### src/rtl/dac_spi_tx_if.sv
// Sample-in / SPI-out bundle for dac_spi_tx.
interface dac_spi_tx_if;
    logic [11:0] data_i;
    logic        valid_i;
    logic        busy_o;
    logic        done_o;
    logic        overrun_o;
    logic        sclk_o;
    logic        sync_o;
    logic        sdata_o;

    modport master (
        output data_i, valid_i,
        input  busy_o, done_o, overrun_o,
        input  sclk_o, sync_o, sdata_o
    );

    modport slave (
        input  data_i, valid_i,
        output busy_o, done_o, overrun_o,
        output sclk_o, sync_o, sdata_o
    );
endinterface

### src/rtl/dac_spi_tx.sv
// 16-bit SPI frame serialiser for a DAC121S101-class DAC.
// Optional one-entry sample holding buffer: DAC_HOLD_BUF_EN.
module dac_spi_tx #(
    parameter int unsigned CLK_DIV  = 4,
    parameter int unsigned SYNC_GAP = 2,
    parameter logic [1:0]  PD_MODE  = 2'b00
) (
    input logic         clk_78MHz_i,
    input logic         reset_i,
    dac_spi_tx_if.slave bus
);
    localparam int CW = $clog2(CLK_DIV + 1);
    localparam int GW = $clog2(SYNC_GAP + 1);
    localparam logic [CW-1:0] CNT_LAST = CW'(CLK_DIV - 1);
    localparam logic [CW-1:0] CNT_PRE  = CW'(CLK_DIV - 2);
    localparam logic [GW-1:0] GAP_LAST = GW'(SYNC_GAP - 1);

    typedef enum logic [1:0] {IDLE, LOAD, SHIFT, GAP} state_t;

    state_t        state_q, state_d;
    logic [CW-1:0] cnt_q, cnt_d;
    logic [4:0]    bit_q, bit_d;
    logic [GW-1:0] gap_q, gap_d;
    logic [15:0]   sr_q, sr_d;
    logic          sclk_q, sclk_d;
    logic          sync_q, sync_d;
    logic          sdata_q, sdata_d;
    logic          busy_q, busy_d;
    logic          done_q, done_d;
    logic          ovr_q, ovr_d;

    logic          tick;
    logic          gap_end;
    logic          start;
    logic [11:0]   start_data;
    logic [15:0]   frame;
`ifdef DAC_HOLD_BUF_EN
    logic [11:0]   hold_q, hold_d;
    logic          hold_v_q, hold_v_d;
`endif

    assign tick    = (cnt_q == CNT_LAST);
    assign gap_end = (state_q == GAP) && tick && (gap_q == GAP_LAST);
    assign frame   = {2'b00, PD_MODE, start_data};

    // Sample acceptance: decides whether a frame starts and what overruns.
    always_comb begin
        start      = 1'b0;
        start_data = bus.data_i;
        ovr_d      = 1'b0;
`ifdef DAC_HOLD_BUF_EN
        hold_d     = hold_q;
        hold_v_d   = hold_v_q;
        if (state_q == IDLE) begin
            start = bus.valid_i;
        end else if (gap_end) begin
            start      = bus.valid_i || hold_v_q;
            start_data = bus.valid_i ? bus.data_i : hold_q;
            ovr_d      = bus.valid_i && hold_v_q;
            hold_v_d   = 1'b0;
        end else if (bus.valid_i) begin
            hold_d   = bus.data_i;
            hold_v_d = 1'b1;
            ovr_d    = hold_v_q;
        end
`else
        start = bus.valid_i && (state_q == IDLE);
        ovr_d = bus.valid_i && (state_q != IDLE);
`endif
    end

    always_comb begin
        state_d = state_q;
        cnt_d   = tick ? '0 : cnt_q + 1'b1;
        bit_d   = bit_q;
        gap_d   = gap_q;
        sr_d    = sr_q;
        sclk_d  = 1'b1;
        unique case (state_q)
            IDLE: begin
                cnt_d = '0;
                if (start) begin
                    state_d = LOAD;
                    sr_d    = frame;
                end
            end
            LOAD: begin
                if (tick) begin
                    state_d = SHIFT;
                    sclk_d  = 1'b0;
                    bit_d   = 5'd1;
                end
            end
            SHIFT: begin
                sclk_d = sclk_q;
                if (tick) begin
                    if (sclk_q) begin
                        sclk_d = 1'b0;
                        bit_d  = bit_q + 5'd1;
                    end else if (bit_q == 5'd16) begin
                        state_d = GAP;
                        sclk_d  = 1'b1;
                        gap_d   = '0;
                    end else begin
                        sclk_d = 1'b1;
                        sr_d   = {sr_q[14:0], 1'b0};
                    end
                end
            end
            GAP: begin
                if (tick) begin
                    gap_d = gap_q + 1'b1;
                    if (gap_q == GAP_LAST) begin
                        state_d = start ? LOAD : IDLE;
                        if (start) begin
                            sr_d = frame;
                        end
                    end
                end
            end
            default: state_d = IDLE;
        endcase
        if (state_d != state_q) begin
            cnt_d = '0;
        end
        sync_d  = !(state_d == LOAD || state_d == SHIFT);
        sdata_d = sync_d ? 1'b0 : sr_d[15];
        busy_d  = (state_d != IDLE);
        // Registered pulse, so it is armed one cycle before GAP ends.
        done_d  = (state_q == GAP) && (gap_q == GAP_LAST)
                  && (cnt_q == CNT_PRE);
    end

    always_ff @(posedge clk_78MHz_i) begin
        if (reset_i) begin
            state_q  <= IDLE;
            cnt_q    <= '0;
            bit_q    <= '0;
            gap_q    <= '0;
            sr_q     <= '0;
            sclk_q   <= 1'b1;
            sync_q   <= 1'b1;
            sdata_q  <= 1'b0;
            busy_q   <= 1'b0;
            done_q   <= 1'b0;
            ovr_q    <= 1'b0;
`ifdef DAC_HOLD_BUF_EN
            hold_q   <= '0;
            hold_v_q <= 1'b0;
`endif
        end else begin
            state_q  <= state_d;
            cnt_q    <= cnt_d;
            bit_q    <= bit_d;
            gap_q    <= gap_d;
            sr_q     <= sr_d;
            sclk_q   <= sclk_d;
            sync_q   <= sync_d;
            sdata_q  <= sdata_d;
            busy_q   <= busy_d;
            done_q   <= done_d;
            ovr_q    <= ovr_d;
`ifdef DAC_HOLD_BUF_EN
            hold_q   <= hold_d;
            hold_v_q <= hold_v_d;
`endif
        end
    end

    assign bus.sclk_o    = sclk_q;
    assign bus.sync_o    = sync_q;
    assign bus.sdata_o   = sdata_q;
    assign bus.busy_o    = busy_q;
    assign bus.done_o    = done_q;
    assign bus.overrun_o = ovr_q;
endmodule

### src/flat_wrapper.sv
// flat-port wrapper written by rule: the top's interface ports become plain ports
module dac_spi_tx_flat 
#(
    parameter int unsigned CLK_DIV  = 4,
    parameter int unsigned SYNC_GAP = 2,
    parameter logic [1:0]  PD_MODE  = 2'b00
)
  (clk_78MHz_i, reset_i, bus_data_i, bus_valid_i, bus_busy_o, bus_done_o, bus_overrun_o, bus_sclk_o, bus_sync_o, bus_sdata_o);
  dac_spi_tx_if bus_i ();
  input logic clk_78MHz_i;
  input logic reset_i;
  input wire logic [$bits(bus_i.data_i)-1:0] bus_data_i;
  input wire logic [$bits(bus_i.valid_i)-1:0] bus_valid_i;
  output wire logic [$bits(bus_i.busy_o)-1:0] bus_busy_o;
  output wire logic [$bits(bus_i.done_o)-1:0] bus_done_o;
  output wire logic [$bits(bus_i.overrun_o)-1:0] bus_overrun_o;
  output wire logic [$bits(bus_i.sclk_o)-1:0] bus_sclk_o;
  output wire logic [$bits(bus_i.sync_o)-1:0] bus_sync_o;
  output wire logic [$bits(bus_i.sdata_o)-1:0] bus_sdata_o;
  assign bus_i.data_i = bus_data_i;
  assign bus_i.valid_i = bus_valid_i;
  assign bus_busy_o = bus_i.busy_o;
  assign bus_done_o = bus_i.done_o;
  assign bus_overrun_o = bus_i.overrun_o;
  assign bus_sclk_o = bus_i.sclk_o;
  assign bus_sync_o = bus_i.sync_o;
  assign bus_sdata_o = bus_i.sdata_o;
  dac_spi_tx #(.CLK_DIV(CLK_DIV), .SYNC_GAP(SYNC_GAP), .PD_MODE(PD_MODE)) u_core (.clk_78MHz_i(clk_78MHz_i), .reset_i(reset_i), .bus(bus_i));
endmodule
### config.mk
export PLATFORM = ihp-sg13g2
export DESIGN_NAME = dac_spi_tx_flat
export DESIGN_NICKNAME = d
export VERILOG_FILES = /design/src/rtl/dac_spi_tx_if.sv /design/src/rtl/dac_spi_tx.sv /design/src/flat_wrapper.sv
export SDC_FILE = /design/constraint.sdc
export NUM_CORES = 1
export LEC_CHECK = 0
export ABC_CLOCK_PERIOD_IN_PS = 950
export BUFFER_PORTS_ARGS = -buffer_cell sg13g2_buf_2
export CAP_MARGIN = 20
export CORE_MARGIN = 25
export CORE_UTILIZATION = 53
export CTS_CLUSTER_DIAMETER = 40
export CTS_CLUSTER_SIZE = 8
export DETAILED_ROUTE_END_ITERATION = 12
export GPL_TIMING_DRIVEN = 0
export HOLD_SLACK_MARGIN = 0.12
export PLACE_DENSITY = 0.86
export SLEW_MARGIN = 20
export SYNTH_ARGS = -nofsm -noshare
export SYNTH_HDL_FRONTEND = slang
export SYNTH_SLANG_ARGS = --single-unit
### constraint.sdc
create_clock -name clk_78MHz_i -period 0.95 [get_ports clk_78MHz_i]
set_input_delay 0 -clock clk_78MHz_i [delete_from_list [all_inputs] [get_ports clk_78MHz_i]]
set_output_delay 0 -clock clk_78MHz_i [all_outputs]
set_load 0.02 [all_outputs]
==> results.ini, run 1 <==
[clock_tree]
cts.sinks=34
clkTransAtPathRegs_ps=50
clk_latency_ps=240
cts_tree=built
cts_max_level=3
clock_path_buffers=2
cts_buffers=9
cts_root_buf=buf_4

[drt]
vias=2826
metal2Wirelength_mm=5.89
wl_metal4_mm=2.42
post-route-drc-count=0
drt_iter0_markers=448
dr_wl_metal3_mm=4.87
wl_per_cell_um=33.7
drtPass1Iterations=5
wl_mm=13.4
viasPerCell=7.14
drt.antenna.violating_nets=0

[sta]
slew_headroom=0.900
worst_pin_slew_ps=252
hold_viol_final=0
grt_setup_unrepaired=yes
setup_viol=31
fin_crit_sh=1.29
skew_ps=13.0
timing.final.ws_setup_ps=-272
fin_crit_ps=1220
maxSlewViolCount=0
fmax_ghz=0.818
drv_fanout=0

[die]
die_y_um=134
die_w_um=134
io_pins=21
rows=21
well_tap_count=0
dieArea_um2=17800
start_util=0.562
core_area_um2=6590

[yosys]
synth_top_area_frac=0.450
post-synth-top-area-cell=dfrbpq_1
avgSynthCellArea_um2=15.4
synth_area_leaders=dfrbpq_1, o21ai_1, a21o_1
synthCells=240
ys_seq_area_frac=0.450
ys_ff_latch=34
synthDistinctLibCells=32
synthFlopType=dfrbpq_1
synth_warnings=1
synth.cell_area_um2=3700

[global_routing]
grt_start_max_net_pins=9
antenna_found_initial=0
grt_pass1_vias=2536
grt_pass1_wl_mm=17.5
grt-ovfl-total=0
grt_usage=0.0891

[finish]
drive_gt1_frac=0.253
n_antenna_cell=0
post-route-cell-area_um2=6010
final_cells=396
area_growth_syn_to_layout_pct=62.2
nets=406

[critical_path]
cp_common_cell=buf_16
path_buf_inv=3
endpoint_kind=register
cp_slowest_cell=dfrbpq_2
cp.arrival_ps=1340
startpoint_type=register
worstPathRequired_ps=1060
critPathMaxFanout=5
crit_family=simple AND/OR/NAND/NOR gates
path_cells=nand2b_2 -> buf_8 -> buf_16 -> buf_16 -> or4_1 -> o21ai_1 -> a21o_1
crit_type=reg2reg
max_stage_delay_ps=210

[placement]
dp.cells=312
dp_hpwl_mm=5.73
place_area_um2=4310
place.gp.congestion=0.478
portBuffers=19

[run]
maxCapViolCount=0

[outcome]
violations=setup timing
outcome=finished, violations left

[pwr]
powerDensity_nw_per_um2=527
leakagePower_nw=109
worst_ir_drop_vdd_uv=4580

[min_path]
hp-class=in2reg

## registers in the layout, summed over array words and instances, names as in the netlist
signal and count:
u_core.bus.overrun_o 1, u_core.bus.sclk_o 1, u_core.bus.sdata_o 1, u_core.state_q 2, u_core.bus.done_o 1, u_core.gap_q 2
u_core.cnt_q 3, u_core.sr_q 16, u_core.bit_q 5, u_core.bus.sync_o 1, u_core.bus.busy_o 1
## report_power, final
| group | switching (mW) | internal, mW |
|---|---|---|
| combinational | 0.187 | 0.195 |
| clock | 0.410 | 0.379 |
| sequential | 0.0194 | 1.98 |
| total | 0.617 | 2.55 |
## synthesized netlist by cell type (all sizes together) (2+ instances only)
cell type	n
a21oi	9
and3	2
nand3b	3
buf	21
nor2	7
nand3	16
nand4	4
a21o	15
or2	3
nand2	22
dfrbpq	34
xnor2	2
nand2b	9
inv	22
nor4	4
or4	12
o21ai	29
nor3	7
a221oi	13
## per-stage QoR
step           setup WS (ps)   util  hold slack [ps]  power [mW]  setup TNS, ps
2_1_floorplan          -9.03      -              105        2.13          -61.4
3_3_place_gp            -168  0.633              180        2.18          -2300
3_5_place_dp            -470  0.655              186        2.20         -10260
4_1_cts                 -143  0.867              216        3.03          -2420
5_1_grt                 -304  0.911              281        3.24          -6000
6_report                -272  0.911              279        3.17          -4550
## layout make-up
| type | instances | area [µm²] |
|---|---|---|
| Multi-Input combinational cell | 162 | 1780 |
| Sequential cell | 34 | 1680 |
| Timing Repair Buffer | 108 | 1570 |
| Fill cell | 150 | 584 |
| Buffer | 20 | 421 |
| Tie cell | 34 | 247 |
| Clock buffer | 10 | 138 |
| Inverter | 22 | 134 |
| Clock inverter | 6 | 32.7 |
## repair_timing
item,CTS,global route
hold buffers,17,0
gates cloned,0,0
setup buffers,41,15
endpoints found under the setup margin,33,33
pin swaps,59,37
hold endpoints to repair,19,0
gates resized for setup,86,24
## worst reg2reg max path, stage by stage, from the launching register on
cell and delay [ps]:
dfrbpq_2 210, nand2b_2 130, buf_8 90, buf_16 80, buf_16 70, or4_1 210
o21ai_1 150, a21o_1 150
## layer usage
layer,vias up,global-route usage,share of wire
Metal1,1158,-,-
Metal2,1278,0.232,0.44
Metal3,362,0.126,0.36
Metal4,28,0.0119,0.18
Metal5,-,0,0.014
## placed cells by master, fill, tap and decap left out, types with 2 or more instances in the layout
cell type,Yosys,routed
o21ai_1,29,29
dlygate4sd3_1,0,17
xnor2_1,2,2
and3_1,2,2
nor4_2,1,3
dfrbpq_1,34,24
a21oi_1,8,3
tiehi,1,34
dfrbpq_2,0,10
buf_2,5,23
nand4_1,4,4
nand3_1,16,16
a21o_1,15,15
a21oi_2,1,6
or4_1,12,12
buf_1,11,53
inv_1,22,26
or2_1,3,3
buf_16,0,14
buf_4,3,12
nor2_2,2,6
nand2b_2,1,2
nor3_1,7,5
nand2_1,22,21
a221oi_1,13,13
nand2b_1,8,7
buf_8,2,19
nand3b_1,3,3
nor3_2,0,2
## path summary, 6_finish.rpt
| kind | slack [ps] | cells past startpoint | end | startpoint |
|---|---|---|---|---|
| worst max register to register | -270 | 7 | u_core.sr_q[11] | u_core.state_q[0] |
| worst min-delay path | 280 | 4 | u_core.bit_q[0] | reset_i |
| worst min register to register | 350 | 2 | u_core.sr_q[13] | u_core.sr_q[12] |
| worst max-delay path | -270 | 7 | u_core.sr_q[11] | u_core.state_q[0] |
## logic make-up (layout without fill, tap and decap cells)
group / after synthesis / after routing / share of synthesized area
flip-flops: 34 / 34 / 0.450
other: 1 / 34 / 0.00196
buffers and inverters: 43 / 166 / 0.0906
AND/OR/NAND/NOR: 92 / 92 / 0.245
multiplexers: 1 / 1 / 0.00490
AO/OA/AOI/OAI: 67 / 67 / 0.200
XOR/XNOR: 2 / 2 / 0.00784
No activity file was read; power rests on OpenSTA's default activity.
==> run 2, diff against run 1 <==
- ABC_CLOCK_PERIOD_IN_PS: 950 -> 1300
- CORE_UTILIZATION: 53 -> 59
- PLACE_DENSITY: 0.86 -> 0.9
- clock period: 0.95 -> 1.3 ns (I/O delays scaled with it)
==> results.ini, run 2 (synthesis results as in run 1) <==
[outcome]
outcome=completed  ; was finished, violations left

[clock_tree]
cts_max_level=3  ; unchanged
cts_tree=built  ; unchanged
clock_path_buffers=2  ; unchanged
clk_latency_ps=220  ; was 240 ps
cts.sinks=34  ; unchanged
cts_root_buf=buf_4  ; unchanged
cts_buffers=9  ; unchanged
clkTransAtPathRegs_ps=40  ; was 50 ps

[critical_path]
max_stage_delay_ps=190  ; was 210 ps
cp.arrival_ps=1330  ; was 1340 ps
startpoint_type=register  ; unchanged
ff2ff_path_depth=9  ; was 7
r2r-start=u_core.state_q[1]  ; was u_core.state_q[0]
cp_slowest_cell=dfrbpq_1  ; was dfrbpq_2
worstPathRequired_ps=1370  ; was 1060 ps
path_buf_inv=5  ; was 3
crit_family=buffers and inverters  ; was simple AND/OR/NAND/NOR gates
crit_type=reg2reg  ; unchanged
critPathLaunch=u_core.state_q[1]  ; was u_core.state_q[0]
r2r_end=u_core.bus.sdata_o  ; was u_core.sr_q[11]
regToRegSetupSlack_ps=40  ; was -270 ps
endpoint_kind=register  ; unchanged
path_cells=buf_8 -> buf_4 -> nand2b_2 -> buf_4 -> nor2_2 -> buf_8 -> buf_2 -> nand3_1 -> a221oi_1  ; was nand2b_2 -> buf_8 -> buf_16 -> buf_16 -> or4_1 -> o21ai_1 -> a21o_1
critPathMaxFanout=8  ; was 5

[sta]
worst_pin_slew_ps=233  ; was 252 ps
fmax_ghz=0.793  ; was 0.818 GHz
fin_crit_sh=0.970  ; was 1.29
timing.hold.ws_ps=103  ; was 279 ps
timing.final.ws_setup_ps=38.8  ; was -272 ps
drv_fanout=0  ; unchanged
hold_viol_final=0  ; unchanged
slew_headroom=0.907  ; was 0.900
skew_ps=7.02  ; was 13.0 ps
setup_viol=0  ; was 31
fin_crit_ps=1260  ; was 1220 ps
fin_tns_setup_ps=0  ; was -4550 ps
maxSlewViolCount=0  ; unchanged

[placement]
portBuffers=19  ; unchanged
place_ws_ps=-163  ; was -470 ps
dp_hpwl_mm=5.80  ; was 5.73 mm
place_area_um2=4260  ; was 4310 µm²
dp.cells=312  ; unchanged
place.gp.congestion=0.466  ; was 0.478

[finish]
final_cells=352  ; was 396
drive_gt1_frac=0.153  ; was 0.253
post-route-cell-area_um2=4800  ; was 6010 µm²
largest_reg_flops=16  ; unchanged
fillers=223  ; was 150
layout_common_cells=tiehi, dfrbpq_1, buf_1  ; was buf_1, tiehi, o21ai_1
final_common_cell=tiehi  ; was buf_1
n_antenna_cell=0  ; unchanged
regMostFlops=u_core.sr_q  ; unchanged
finish.utilization=0.807  ; was 0.911
reg.largest.list=u_core.sr_q (16), u_core.bit_q (5), u_core.cnt_q (3)  ; unchanged
area_growth_syn_to_layout_pct=29.7  ; was 62.2%
nets=363  ; was 406

[run]
maxCapViolCount=0  ; unchanged

[global_routing]
grt_pass1_vias=2081  ; was 2,536
grt-ovfl-total=0  ; unchanged
grt_start_max_net_pins=9  ; unchanged
grt_pass1_wl_mm=13.0  ; was 17.5 mm
antenna_found_initial=0  ; unchanged
grt_usage=0.0709  ; was 0.0891

[pwr]
leakagePower_nw=107  ; was 109 nW
powerDensity_nw_per_um2=450  ; was 527 nW/µm²
finalPower_mw=2.16  ; was 3.17 mW
worst_ir_drop_vdd_uv=5140  ; was 4580 µV

[die]
die_y_um=129  ; was 134 µm
rows=20  ; was 21
start_util=0.622  ; was 0.562
well_tap_count=0  ; unchanged
die_w_um=129  ; was 134 µm
io_pins=21  ; unchanged
core_area_um2=5950  ; was 6590 µm²
dieArea_um2=16700  ; was 17,800 µm²

[min_path]
hp-class=in2reg  ; unchanged
holdPathEnd=u_core.sr_q[1]  ; was u_core.bit_q[0]
hp-start=bus_valid_i  ; was reset_i
hold_path_depth=4  ; unchanged

[drt]
wl_mm=8.47  ; was 13.4 mm
viasPerCell=6.21  ; was 7.14
wl_per_cell_um=24.1  ; was 33.7 µm
drt.antenna.violating_nets=0  ; unchanged
post-route-drc-count=0  ; unchanged
vias=2187  ; was 2,826
drtPass1Iterations=4  ; was 5
drt_iter0_markers=214  ; was 448

[run 2: final cells by class]
cell class / count / area, µm² / share of cell area
multi-input cells: 162 / 1700 / 0.354
repair buffers: 64 / 691 / 0.144
clock inverters: 6 / 32.7 / 0.00680
inverters: 22 / 120 / 0.0249
plain buffers: 21 / 216 / 0.0449
flip-flops and latches: 34 / 1670 / 0.347
clock buffers: 9 / 131 / 0.0272
tie cells: 34 / 247 / 0.0514
[run 2: how the worst max path moves through the flow]
stage,to,cells past startpoint
after global placement,u_core.bit_q[2],5
final,u_core.bus.sdata_o,9
after floorplan,u_core.bit_q[2],5
after CTS,u_core.bus.sdata_o,9
after global routing,u_core.bus.sdata_o,9
after detailed placement,u_core.bus.sdata_o,9
[run 2: metal layers]
metal	global-route usage	part of all wire	vias to the layer above	routed length, µm
Metal5	0	0	-	0
Metal2	0.199	0.51	953	4290
Metal1	-	-	1071	-
Metal4	0.00199	0.11	0	958
Metal3	0.0954	0.38	163	3220
[run 2: timing repair]
item	4_1_cts	5_1_grt
hold buffers	17	0
gates cloned	0	0
pin swaps	3	5
setup buffers	2	7
setup endpoints to repair	17	18
gates resized for setup	6	10
endpoints found under the hold margin	19	0
[run 2: worst reg2reg max path, stage by stage, from the launching register on]
cell and delay [ps]:
dfrbpq_1 190, buf_8 80, buf_4 110, nand2b_2 50, buf_4 100, nor2_2 90
buf_8 90, buf_2 110, nand3_1 130, a221oi_1 170
[run 2: power by group]
group / internal (mW) / switching [mW]
logic: 0.0842 / 0.0989
clock network: 0.267 / 0.257
registers: 1.44 / 0.0101
total: 1.80 / 0.366
==> run 3, diff against run 2 <==
- CORE_MARGIN: 25 -> 20
- RECOVER_POWER: default -> 25
==> results.ini, run 3 (synthesis results as in run 1) <==
[die]
well_tap_count=0  ; unchanged
start_util=0.622  ; unchanged
rows=20  ; unchanged
io_pins=21  ; unchanged
die_y_um=119  ; was 129 µm
core_area_um2=5950  ; unchanged
die_w_um=119  ; was 129 µm
dieArea_um2=14200  ; was 16,700 µm²

[critical_path]
crit_family=buffers and inverters  ; unchanged
cp.arrival_ps=1330  ; about the same
worstPathRequired_ps=1410  ; was 1370 ps
startpoint_type=register  ; unchanged
crit_type=reg2reg  ; unchanged
cp_common_cell=buf_4
max_stage_delay_ps=200  ; was 190 ps
path_buf_inv=5  ; unchanged
endpoint_kind=register  ; unchanged
critPathMaxFanout=8  ; unchanged
cp_slowest_cell=dfrbpq_1  ; unchanged
path_cells=buf_4 -> buf_4 -> nor2_2 -> buf_4 -> buf_1 -> buf_1 -> a221oi_1 -> a21o_1  ; was buf_8 -> buf_4 -> nand2b_2 -> buf_4 -> nor2_2 -> buf_8 -> buf_2 -> nand3_1 -> a221oi_1

[placement]
dp_hpwl_mm=5.38  ; was 5.80 mm
place_ws_ps=-192  ; was -163 ps
place.gp.congestion=0.490  ; was 0.466
portBuffers=19  ; unchanged

[drt]
drt_iter0_markers=169  ; was 214
drtPass1Iterations=4  ; unchanged
wl_metal4_um=770  ; was 958 µm
wl_per_cell_um=22.8  ; was 24.1 µm
wl_mm=7.93  ; was 8.47 mm
metal2Wirelength_mm=3.98  ; was 4.29 mm
post-route-drc-count=0  ; unchanged
vias=2119  ; was 2,187
drt.antenna.violating_nets=0  ; unchanged
dr_wl_metal3_mm=3.15  ; was 3.22 mm
viasPerCell=6.09  ; was 6.21

[clock_tree]
cts_buffers=9  ; unchanged
cts.sinks=34  ; unchanged
cts_max_level=3  ; unchanged
cts_tree=built  ; unchanged
cts_root_buf=buf_4  ; unchanged
clk_latency_ps=220  ; about the same
clkTransAtPathRegs_ps=40  ; about the same
clock_path_buffers=2  ; unchanged

[pwr]
powerDensity_nw_per_um2=452  ; was 450 nW/µm²
finalPower_mw=2.15  ; was 2.16 mW
leakagePower_nw=102  ; was 107 nW
worst_ir_drop_vdd_uv=2560  ; was 5140 µV

[finish]
regMostFlops=u_core.sr_q  ; unchanged
drive_gt1_frac=0.135  ; was 0.153
layout_common_cells=buf_1, tiehi, dfrbpq_1  ; was tiehi, dfrbpq_1, buf_1
area_growth_syn_to_layout_pct=28.6  ; was 29.7%
largest_reg_flops=16  ; unchanged
nets=359  ; was 363
fillers=261  ; was 223
n_antenna_cell=0  ; unchanged
finish.utilization=0.800  ; was 0.807
multi_input_comb_area_um2=1700  ; unchanged
regArea_um2=1670  ; unchanged
reg.largest.list=u_core.sr_q (16), u_core.bit_q (5), u_core.cnt_q (3)  ; unchanged

[global_routing]
antenna_found_initial=0  ; unchanged
grt_start_max_net_pins=9  ; unchanged
grt-ovfl-total=0  ; unchanged
grt_usage=0.0773  ; was 0.0709
grt_pass1_vias=2029  ; was 2,081
grt_pass1_wl_mm=12.2  ; was 13.0 mm

[sta]
slew_headroom=0.903  ; was 0.907
fmax_ghz=0.821  ; was 0.793 GHz
drv_fanout=0  ; unchanged
hold_viol_final=0  ; unchanged
maxSlewViolCount=0  ; unchanged
fin_crit_sh=0.937  ; was 0.970
skew_ps=5.28  ; was 7.02 ps
timing.final.ws_setup_ps=82.4  ; was 38.8 ps
worst_pin_slew_ps=243  ; was 233 ps
setup_viol=0  ; unchanged
fin_crit_ps=1220  ; was 1260 ps

[outcome]
outcome=completed  ; unchanged

[run]
maxCapViolCount=0  ; unchanged

[min_path]
hp-class=in2reg  ; unchanged

==> run 3: what timing repair did <==
| action | 4_1_cts | 5_1_grt |
|---|---|---|
| setup buffers | 2 | 3 |
| pin swaps | 2 | 6 |
| endpoints found under the hold margin | 19 | 0 |
| resized for setup | 7 | 9 |
| hold buffers | 17 | 0 |
| endpoints found under the setup margin | 18 | 16 |
==> run 3: per-stage QoR <==
step | std cells | setup TNS, ps | hold WS [ps] | instance area, µm²
floorplan | 273 | 0 | 105 | 3940
global placement | 292 | 0 | 175 | 4120
detailed placement | 312 | -1160 | 176 | 4260
CTS | 346 | 0 | 126 | 4730
global route | 348 | -23.9 | 130 | 4760
finish | 348 | 0 | 122 | 4760
==> run 3: final cells by class <==
class / instances / share of cell area
Multi-Input combinational cell: 162 / 0.357
Clock buffer: 9 / 0.0274
Sequential cell: 34 / 0.350
Buffer: 21 / 0.0453
Timing Repair Buffer: 60 / 0.136
Clock inverter: 6 / 0.00686
Tie cell: 34 / 0.0518
Inverter: 22 / 0.0251
==> run 3: path summary, 6_finish.rpt <==
kind	start	to	slack [ps]	cells past startpoint
worst min register to register	u_core.cnt_q[2]	u_core.cnt_q[2]	290	1
worst min-delay path	bus_valid_i	u_core.sr_q[1]	120	4
worst max-delay path	u_core.state_q[0]	u_core.sr_q[8]	80	8
worst max register to register	u_core.state_q[0]	u_core.sr_q[8]	80	8
==> run 3: metal layers <==
metal | part of all wire | vias to the layer above | track usage
Metal1 | - | 1057 | -
Metal2 | 0.50 | 948 | 0.214
Metal3 | 0.40 | 112 | 0.109
Metal4 | 0.097 | 2 | 0
Metal5 | 0.0043 | - | 0
==> run 3: worst register-to-register path, stage delays in order, from the launching register on <==
cell,delay [ps]
dfrbpq_1,200
buf_4,90
buf_4,90
nor2_2,90
buf_4,130
buf_1,100
buf_1,170
a221oi_1,130
a21o_1,130
==> run 3: report_power, final <==
part	total (mW)	internal, mW	switching (mW)
Combinational	0.172	0.0791	0.0927
Clock	0.527	0.267	0.260
Sequential	1.45	1.44	0.0108
